## src/rtl/seq_det_pkg.sv

```systemverilog
// Shared types and default sizing for the programmable sequence detector.
// Used by seq_det_ctrl and seq_match_core.
package seq_det_pkg;

    typedef enum logic {
        IDLE = 1'b0,
        RUN  = 1'b1
    } state_t;

    localparam int MAX_LEN_DEF = 8;
    localparam int CNT_W_DEF   = 8;
    localparam int TO_W_DEF    = 16;
    localparam int LEN_W       = 5;

endpackage

```

## src/rtl/seq_match_core.sv

```systemverilog
// History shift register, fill counter and Mealy window compare.
// z is combinational from x/x_valid; the caller gates x_valid with the run state.
module seq_match_core
    import seq_det_pkg::*;
#(
    parameter int MAX_LEN = MAX_LEN_DEF
) (
    input  logic               clk,
    input  logic               rst,
    input  logic               x_valid,
    input  logic               x,
    input  logic [MAX_LEN-1:0] pattern,
    input  logic [LEN_W-1:0]   len,
    input  logic               clear,
    input  logic               overlap,
    output logic               z
);

    localparam logic [LEN_W-1:0] FILL_MAX = LEN_W'(MAX_LEN);

    logic [MAX_LEN-2:0] history;
    logic [LEN_W-1:0]   fill;
    logic [MAX_LEN-1:0] window;
    logic [MAX_LEN-1:0] mask;
    logic               primed;

    // fill + 1 >= len is fill >= len-1 without underflow at len = 0
    always_comb begin
        window = {history, x};
        for (int i = 0; i < MAX_LEN; i++) begin
            mask[i] = (i < int'(len));
        end
        primed = ({1'b0, fill} + 6'd1) >= {1'b0, len};
        z      = x_valid && primed && (((window ^ pattern) & mask) == '0);
    end

    always_ff @(posedge clk) begin
        if (rst || clear) begin
            history <= '0;
            fill    <= '0;
        end else if (x_valid) begin
            history <= window[MAX_LEN-2:0];
            if (z && !overlap) begin
                fill <= '0;
            end else if (fill != FILL_MAX) begin
                fill <= fill + 1'b1;
            end
        end
    end

endmodule

```

## src/rtl/seq_det_ctrl.sv

```systemverilog
// Programmable Mealy sequence-detection controller: config, arm, count, done/abort.
// Optional SEQ_DET_TIMEOUT_EN builds the inter-match timeout down-counter.
//
// state | meaning
// IDLE  | config writable, waiting for start
// RUN   | matcher armed, serial stream gated in, matches counted
module seq_det_ctrl
    import seq_det_pkg::*;
#(
    parameter int MAX_LEN = MAX_LEN_DEF,
    parameter int CNT_W   = CNT_W_DEF,
    parameter int TO_W    = TO_W_DEF
) (
    input  logic               clk,
    input  logic               rst,
    input  logic               cfg_we,
    input  logic [MAX_LEN-1:0] cfg_pattern,
    input  logic [LEN_W-1:0]   cfg_len,
    input  logic               cfg_overlap,
    input  logic [CNT_W-1:0]   cfg_target,
    input  logic [TO_W-1:0]    cfg_timeout,
    input  logic               start,
    input  logic               abort,
    input  logic               x_valid,
    input  logic               x,
    output logic               z,
    output logic               busy,
    output logic               done,
    output logic               timeout,
    output logic               cfg_err,
    output logic [CNT_W-1:0]   match_cnt
);

    state_t             state, state_nxt;
    logic [MAX_LEN-1:0] pattern_q;
    logic [LEN_W-1:0]   len_q;
    logic               overlap_q;
    logic [CNT_W-1:0]   target_q;
    logic [CNT_W-1:0]   cnt_inc;
    logic               len_ok;
    logic               start_clr;
    logic               err_set;
    logic               done_nxt;
    logic               to_nxt;
    logic               to_expire;
    logic               run_valid;

    assign busy      = (state == RUN);
    assign run_valid = busy && x_valid;
    assign len_ok    = (len_q != '0) && (int'(len_q) <= MAX_LEN);
    assign cnt_inc   = (&match_cnt) ? match_cnt : match_cnt + 1'b1;

    seq_match_core #(.MAX_LEN(MAX_LEN)) u_core (
        .clk     (clk),
        .rst     (rst),
        .x_valid (run_valid),
        .x       (x),
        .pattern (pattern_q),
        .len     (len_q),
        .clear   (start_clr),
        .overlap (overlap_q),
        .z       (z)
    );

`ifdef SEQ_DET_TIMEOUT_EN
    logic [TO_W-1:0] timeout_q;
    logic [TO_W-1:0] to_cnt;

    // Down-counter reloaded on start and on every match; expiry is the valid,
    // non-matching bit that would take it from 1 to 0.
    assign to_expire = run_valid && !z && (timeout_q != '0) && (to_cnt == TO_W'(1));

    always_ff @(posedge clk) begin
        if (rst) begin
            timeout_q <= '0;
            to_cnt    <= '0;
        end else begin
            if (state == IDLE && cfg_we) begin
                timeout_q <= cfg_timeout;
            end
            if (start_clr) begin
                to_cnt <= timeout_q;
            end else if (run_valid) begin
                if (z) begin
                    to_cnt <= timeout_q;
                end else if (to_cnt != '0) begin
                    to_cnt <= to_cnt - 1'b1;
                end
            end
        end
    end
`else
    logic unused_timeout;
    assign unused_timeout = ^cfg_timeout;
    assign to_expire      = 1'b0;
`endif

    // Abort outranks completion and timeout; a match on the expiry bit wins.
    always_comb begin
        state_nxt = state;
        start_clr = 1'b0;
        err_set   = 1'b0;
        done_nxt  = 1'b0;
        to_nxt    = 1'b0;
        case (state)
            IDLE: begin
                if (start) begin
                    if (len_ok) begin
                        state_nxt = RUN;
                        start_clr = 1'b1;
                    end else begin
                        err_set = 1'b1;
                    end
                end
            end
            RUN: begin
                if (abort) begin
                    state_nxt = IDLE;
                end else if (z && (target_q != '0) && (cnt_inc == target_q)) begin
                    state_nxt = IDLE;
                    done_nxt  = 1'b1;
                end else if (to_expire) begin
                    state_nxt = IDLE;
                    to_nxt    = 1'b1;
                end
            end
            default: state_nxt = IDLE;
        endcase
    end

    always_ff @(posedge clk) begin
        if (rst) begin
            state     <= IDLE;
            done      <= 1'b0;
            timeout   <= 1'b0;
            cfg_err   <= 1'b0;
            match_cnt <= '0;
            pattern_q <= '0;
            len_q     <= '0;
            overlap_q <= 1'b0;
            target_q  <= '0;
        end else begin
            state   <= state_nxt;
            done    <= done_nxt;
            timeout <= to_nxt;
            if (state == IDLE && cfg_we) begin
                pattern_q <= cfg_pattern;
                len_q     <= cfg_len;
                overlap_q <= cfg_overlap;
                target_q  <= cfg_target;
            end
            if (err_set) begin
                cfg_err <= 1'b1;
            end else if (state == IDLE && cfg_we) begin
                cfg_err <= 1'b0;
            end
            if (start_clr) begin
                match_cnt <= '0;
            end else if (z) begin
                match_cnt <= cnt_inc;
            end
        end
    end

endmodule

```

## config.mk

```make
export PLATFORM = asap7
export DESIGN_NAME = seq_det_ctrl
export DESIGN_NICKNAME = d
export VERILOG_FILES = /design/src/rtl/seq_det_pkg.sv /design/src/rtl/seq_match_core.sv /design/src/rtl/seq_det_ctrl.sv
export SDC_FILE = /design/constraint.sdc
export NUM_CORES = 1
export LEC_CHECK = 0
export BUFFER_PORTS_ARGS = -buffer_cell BUFx2_ASAP7_75t_R
export CORE_MARGIN = 2
export CORE_UTILIZATION = 56
export CORNER = TC
export DETAILED_ROUTE_END_ITERATION = 16
export HOLD_SLACK_MARGIN = 8.0
export PLACE_DENSITY = 0.82
export SLEW_MARGIN = 20
export SYNTH_ARGS = -nofsm -noshare
export SYNTH_HDL_FRONTEND = slang
export SYNTH_SLANG_ARGS = --single-unit
```

## constraint.sdc

```tcl
# times in ps, capacitances in fF
create_clock -name clk -period 450 [get_ports clk]
set_input_delay 67.5 -clock clk [delete_from_list [all_inputs] [get_ports clk]]
set_output_delay 67.5 -clock clk [all_outputs]
set_load 2 [all_outputs]
```

==> results of run 1 <==
==> report_power, final <==
group | leakage [nW] | switching (mW) | total [mW] | internal, mW
logic | 24.6 | 0.0254 | 0.0577 | 0.0322
registers | 10.0 | 0.00955 | 0.138 | 0.128
clock network | 0.622 | 0.0378 | 0.0562 | 0.0185
total | 35.2 | 0.0727 | 0.252 | 0.179
==> cells in the final DEF (no fill, tap or decap), types with 2 or more instances in the layout <==
| cell | netlist | final |
|---|---|---|
| BUFx2 | 10 | 46 |
| DFFHQNx1 | 45 | 45 |
| NAND2x1 | 41 | 41 |
| OA211x2 | 35 | 35 |
| INVx1 | 32 | 32 |
| XNOR2x2 | 14 | 14 |
| OA21x2 | 10 | 10 |
| AND2x2 | 10 | 10 |
| AO21x1 | 9 | 9 |
| OR3x1 | 8 | 8 |
| OAI21x1 | 8 | 8 |
| AND3x1 | 6 | 6 |
| NOR2x1 | 5 | 5 |
| AOI211x1 | 4 | 4 |
| AND4x1 | 4 | 4 |
| BUFx3 | 2 | 4 |
| AOI22x1 | 3 | 3 |
| OR2x2 | 3 | 3 |
| OR4x1 | 3 | 3 |
| AND5x1 | 3 | 3 |
| AO221x1 | 2 | 2 |
| OA22x2 | 2 | 2 |
| AO32x1 | 2 | 2 |
| INVx3 | 1 | 2 |
| NOR3x1 | 2 | 2 |
==> cell type report <==
cell class                      count  area (um^2)
Fill cell                         359         21.6
Multi-Input combinational cell    184         20.3
Sequential cell                    45         13.1
Timing Repair Buffer               44         3.27
Tap cell                           58         1.69
Inverter                           33         1.47
Clock buffer                        7        0.554
Clock inverter                      1       0.0729
Tie cell                            1       0.0437
==> synth_stat cells <==
master,number,area (um^2)
OR5x1,1,0.117
OR4x1,3,0.306
INVx1,32,1.40
AND5x1,3,0.350
AND4x1,4,0.408
OAI21x1,8,0.933
AOI211x1,4,0.700
NOR2x1,5,0.437
XNOR2x2,14,2.25
AOI21x1,1,0.117
AO221x1,2,0.292
BUFx2,10,0.729
INVx3,1,0.0729
DFFHQNx1,45,13.1
OA22x2,2,0.292
XOR2x2,1,0.160
AND5x2,1,0.292
AOI22x1,3,0.437
BUFx6f,1,0.146
OA222x2,1,0.175
TIELOx1,1,0.0437
AND2x4,1,0.146
NOR3x1,2,0.321
OR4x2,1,0.117
AND3x1,6,0.525
AO21x1,9,0.787
AO32x1,2,0.233
OR3x1,8,0.700
MAJx2,1,0.131
BUFx3,2,0.175
NOR2x2,1,0.146
OR2x2,3,0.262
NAND2x1,41,3.59
OA211x2,35,4.08
AND2x2,10,0.875
OAI22x1,1,0.146
OA21x2,10,1.02
==> layer usage <==
layer  wire (um)  GRT usage, %  share of wire [%]
M2           287          12.8                 45
M3           268          9.49                 42
M7             0             0                  0
M5            24          1.94                3.8
M4            59          2.27                9.2
M6             0             0                  0
==> final timing paths <==
| kind | from | endpoint | slack (ps) | cells after the start |
|---|---|---|---|---|
| hold reg to reg | match_cnt[7]$_SDFFE_PP0P_ | match_cnt[7]$_SDFFE_PP0P_ | 67 | 1 |
| hold / removal | rst | busy$_SDFF_PP0_ | 22 | 2 |
| setup reg to reg | match_cnt[1]$_SDFFE_PP0P_ | done$_SDFF_PP0_ | 102 | 7 |
| setup / recovery | u_core.fill[1]$_SDFFE_PP0P_ | z | 41 | 8 |
==> state kept, by name, indices dropped and copies added, names as in the netlist <==
name and flops:
match_cnt 8, pattern_q 8, target_q 8, u_core.history 7, len_q 5, u_core.fill 5, busy 1, cfg_err 1
done 1, overlap_q 1
==> cells by family (layout without fill, tap and decap cells) <==
| kind of cell | after synthesis | count (layout) | synth area share, % |
|---|---|---|---|
| AO/OA/AOI/OAI | 78 | 78 | 25.6 |
| XOR/XNOR | 15 | 15 | 6.68 |
| adder cells (fa/ha/maj) | 1 | 1 | 0.364 |
| buffers and inverters | 46 | 85 | 7.00 |
| flip-flops | 45 | 45 | 36.4 |
| other | 1 | 1 | 0.121 |
| AND/OR/NAND/NOR | 90 | 90 | 23.8 |
==> through the flow <==
stage | worst slack, ps | utilization (%) | hold WS [ps] | instances
floorplan | 126 | - | 62.9 | 276
global placement | 106 | 64.3 | 66.5 | 365
detailed placement | 106 | 64.3 | 67.3 | 365
CTS | 39.7 | 65.3 | 20.4 | 373
global route | 27.0 | 65.3 | 16.2 | 373
finish | 41.3 | 65.3 | 21.6 | 373
==> worst max-delay path, delay by kind of cell (launching register included) <==
family	cells	cell delay, ps
simple gates	3	106
buf+inv	3	79
flops	1	56
compound gates	2	42
==> results.toml, run 1 <==
[cts]
cts.sinks = 45
root_buffer = "BUFx2"
cts_resized = 0
cts_buffers = 5
clkTransAtPathRegs_ps = 40
post-cts-setup-buffer-count = 0
postCtsHoldBufs = 0
htreeDepth = 2
clk_latency_ps = 56
cts_tree = "built"
cts_buffer_depth = 2

[floorplan]
design.portCount = 58
rows = 29
core_um2 = 62.2
die_area_um2 = 144
die_w_um = 12.0
fp.dieH_um = 12.0
initial_core_util_pct = 58.0

[yosys]
ys_types = 37
yosysSeqAreaShare_pct = 36.4
syn-mean-instance-area_um2 = 0.131
ys_warn_count = 1
syn_area_um2 = 36.0
synth_seq_cells = 45
syn_nets = 321
synthCells = 276

[finish]
design_area_um2 = 40.6
nets = 359
diodes = 0
syn_to_final_growth_pct = 12.6
drive_gt1_share_pct = 42.5

[sta]
setup_viol = 0
fmax_ghz = 2.45
grt_setup_unrepaired = "no"
period_minus_slack_ps = 409
tns_ps = 0
finClkSkew_ps = 5.15
worstMarginPinSlew_ps = 135
slew_headroom_pct = 58.0
finalMaxSlewViolations = 0
period_share_pct = 90.8
hold_viol_final = 0

[global_routing]
grt_pass1_vias = 2293
grt_max_degree = 24
gr-total-overflow = 0
grt_use_total_pct = 5.41
grt_pass1_wl_mm = 1.06

[worst_setup_path]
crit_fanout = 11
required_ps = 383
critical_path_class = "flip-flop to primary output"
path_cells = "BUFx3, OR4x2, NAND2x1, OA22x2, AND4x1, OAI21x1, INVx3, BUFx2"
cp.arrival_ps = 341
cp_slowest_cell = "OR4x2"
slowest_delay_ps = 57
end_kind = "primary output"
crit_path_start_kind = "flip-flop"

[routing]
ant_nets = 0
drc_errors = 0
wl_per_cell_um = 1.72
drtIter0Drc = 95
vias = 2530
wirelength_um = 640
vias_per_cell = 6.78
firstDrtPassIters = 4

[placement]
io_buffer_count = 40
dp_hpwl_um = 508
place.gp.congestion = 0.569
placed_area_um2 = 39.9

[job]
cap_violations = 0

[outcome]
outcome = "finished, final reports clean"

[power_and_ir_drop]
power.leakage_nw = 35.2
ir_drop_mv = 1.42
finalPower_uw = 252
power.density_nw_per_um2 = 6210

[min_path]
hold_path.class = "primary input to flip-flop"
Note: power is estimated with default switching activity, not from simulation.
==> run 2, diff against run 1 <==
==> constraint.sdc (replaced) <==
# times in ps, capacitances in fF
create_clock -name clk -period 450 [get_ports clk]
set_input_delay 67.5 -clock clk [delete_from_list [all_inputs] [get_ports clk]]
set_output_delay 67.5 -clock clk [all_outputs]
set_load 5 [all_outputs]
==> results.toml, run 2 (synthesis gave the netlist of run 1 again) <==
[sta]
fmax_ghz = 2.43
setup_viol = 0
fin_hold_ws_ps = 22.0
hold_viol_final = 0
grt_setup_unrepaired = "no"
worstMarginPinSlew_ps = 117
period_minus_slack_ps = 412
slew_headroom_pct = 63.5
finalMaxSlewViolations = 0
period_share_pct = 91.5
finClkSkew_ps = 6.09
tns_ps = 0

[floorplan]
core_um2 = 62.2
rows = 29
initial_core_util_pct = 58.0
die_area_um2 = 144
design.portCount = 58
die_w_um = 12.0
fp.dieH_um = 12.0

[global_routing]
grt_pass1_vias = 2304
grt_use_total_pct = 5.45
grt_pass1_wl_mm = 1.08
grt_max_degree = 34
gr-total-overflow = 0

[worst_setup_path]
path_cells = "AND3x1, AND2x2, OA222x2, AND4x1, OAI21x1, INVx3, BUFx2"
crit_fanout = 9
cp_slowest_cell = "DFFHQNx1"
end_kind = "primary output"
worstSetupStartpoint = "len_q[1]$_SDFFE_PP0P_"
reg2reg_from = "match_cnt[1]$_SDFFE_PP0P_"
r2r_setup_slack_ps = 99
reg2reg_depth = 7
cp-endpoint = "z"
r2r_end = "done$_SDFF_PP0_"
crit_path_start_kind = "flip-flop"
cp.depth = 7
critical_path_class = "flip-flop to primary output"
required_ps = 383
critPathBufInv = 2
cp_top_family = "simple AND/OR/NAND/NOR gates"
slowest_delay_ps = 81
cp.arrival_ps = 344

[job]
cap_violations = 0

[cts]
clk_latency_ps = 56
postCtsHoldBufs = 0
cts_resized = 0
cts_buffer_depth = 2
root_buffer = "BUFx2"
clkTransAtPathRegs_ps = 44
htreeDepth = 2
cts_buffers = 5
post-cts-setup-buffer-count = 0
cts_tree = "built"
cts.sinks = 45

[min_path]
hold_path.class = "primary input to flip-flop"

[routing]
vias = 2543
ant_nets = 0
vias_per_cell = 6.84
firstDrtPassIters = 2
drc_errors = 0
drtIter0Drc = 108
wl_per_cell_um = 1.75
wirelength_um = 651

[placement]
dp.cells = 364
place.gp.congestion = 0.568
io_buffer_count = 40
dp_hpwl_um = 513

[finish]
layout.cells.non_filler = 372
largest_registers = "match_cnt x8, pattern_q x8, target_q x8"
nFillCells = 342
nets = 358
diodes = 0
syn_to_final_growth_pct = 12.7
final_cell_mix = "DFFHQNx1, BUFx2, NAND2x1"
drive_gt1_share_pct = 42.4

[outcome]
outcome = "finished, final reports clean"

[power_and_ir_drop]
power.leakage_nw = 35.4
ir_drop_mv = 2.22
power.density_nw_per_um2 = 6370
==> run 2: changes by cell type in the layout (fill, tap and decap cells not counted) <==
cell / change
BUFx10: +1
BUFx2: -1
BUFx3: -2
BUFx4f: -1
BUFx6f: +1
INVx3: +1
==> run 2: where the power goes <==
| group | internal (mW) | leakage, nW | total (mW) | switching [mW] |
|---|---|---|---|---|
| registers | 0.128 | 10.0 | 0.138 | 0.00981 |
| logic | 0.0322 | 24.6 | 0.0588 | 0.0266 |
| clock network | 0.0226 | 0.801 | 0.0616 | 0.0390 |
==> run 2: through the flow <==
step                      setup WS [ps]  area, um^2  power, mW  util (%)
after floorplan                     126        36.0      0.192         -
final                              38.1        40.6      0.259      65.4
after global placement              106        39.9      0.202      64.2
after CTS                          36.2        40.6      0.260      65.4
after detailed placement            105        39.9      0.202      64.2
after global routing               25.2        40.6      0.266      65.4
==> run 2: layout make-up <==
type / count / area, um^2 / area share (%)
Sequential cell: 45 / 13.1 / 32.3
Tap cell: 58 / 1.69 / 4.16
Timing Repair Buffer: 43 / 3.24 / 7.97
Multi-Input combinational cell: 184 / 20.3 / 50.1
Tie cell: 1 / 0.0437 / 0.108
Inverter: 33 / 1.47 / 3.63
Clock inverter: 2 / 0.146 / 0.359
Clock buffer: 6 / 0.569 / 1.40
==> run 2: worst reg2reg max path, stage delays in order, from the launching register on <==
cell and delay [ps]:
DFFHQNx1 79, OR3x1 61, OR2x2 40, OA21x2 30
XNOR2x2 30, AND5x1 42, AND5x2 41, AND2x4 21
==> run 2: routing by layer <==
layer / share of wire [%] / wire (um) / global-route usage, %
M2: 45 / 296 / 13.2
M3: 42 / 273 / 9.61
M4: 8.8 / 57 / 2.13
M5: 3.5 / 23 / 1.72
M6: 0 / 0 / 0
M7: 0 / 0 / 0
==> run 2: worst min path at each step <==
stage / cells after the start / slack [ps] / from / to
finish: 2 / 22 / rst / busy$_SDFF_PP0_
global route: 2 / 19 / rst / busy$_SDFF_PP0_
CTS: 2 / 20 / rst / busy$_SDFF_PP0_
detailed placement: 1 / 68 / match_cnt[7]$_SDFFE_PP0P_ / match_cnt[7]$_SDFFE_PP0P_
global placement: 1 / 66 / match_cnt[7]$_SDFFE_PP0P_ / match_cnt[7]$_SDFFE_PP0P_
floorplan: 1 / 63 / match_cnt[7]$_SDFFE_PP0P_ / match_cnt[7]$_SDFFE_PP0P_
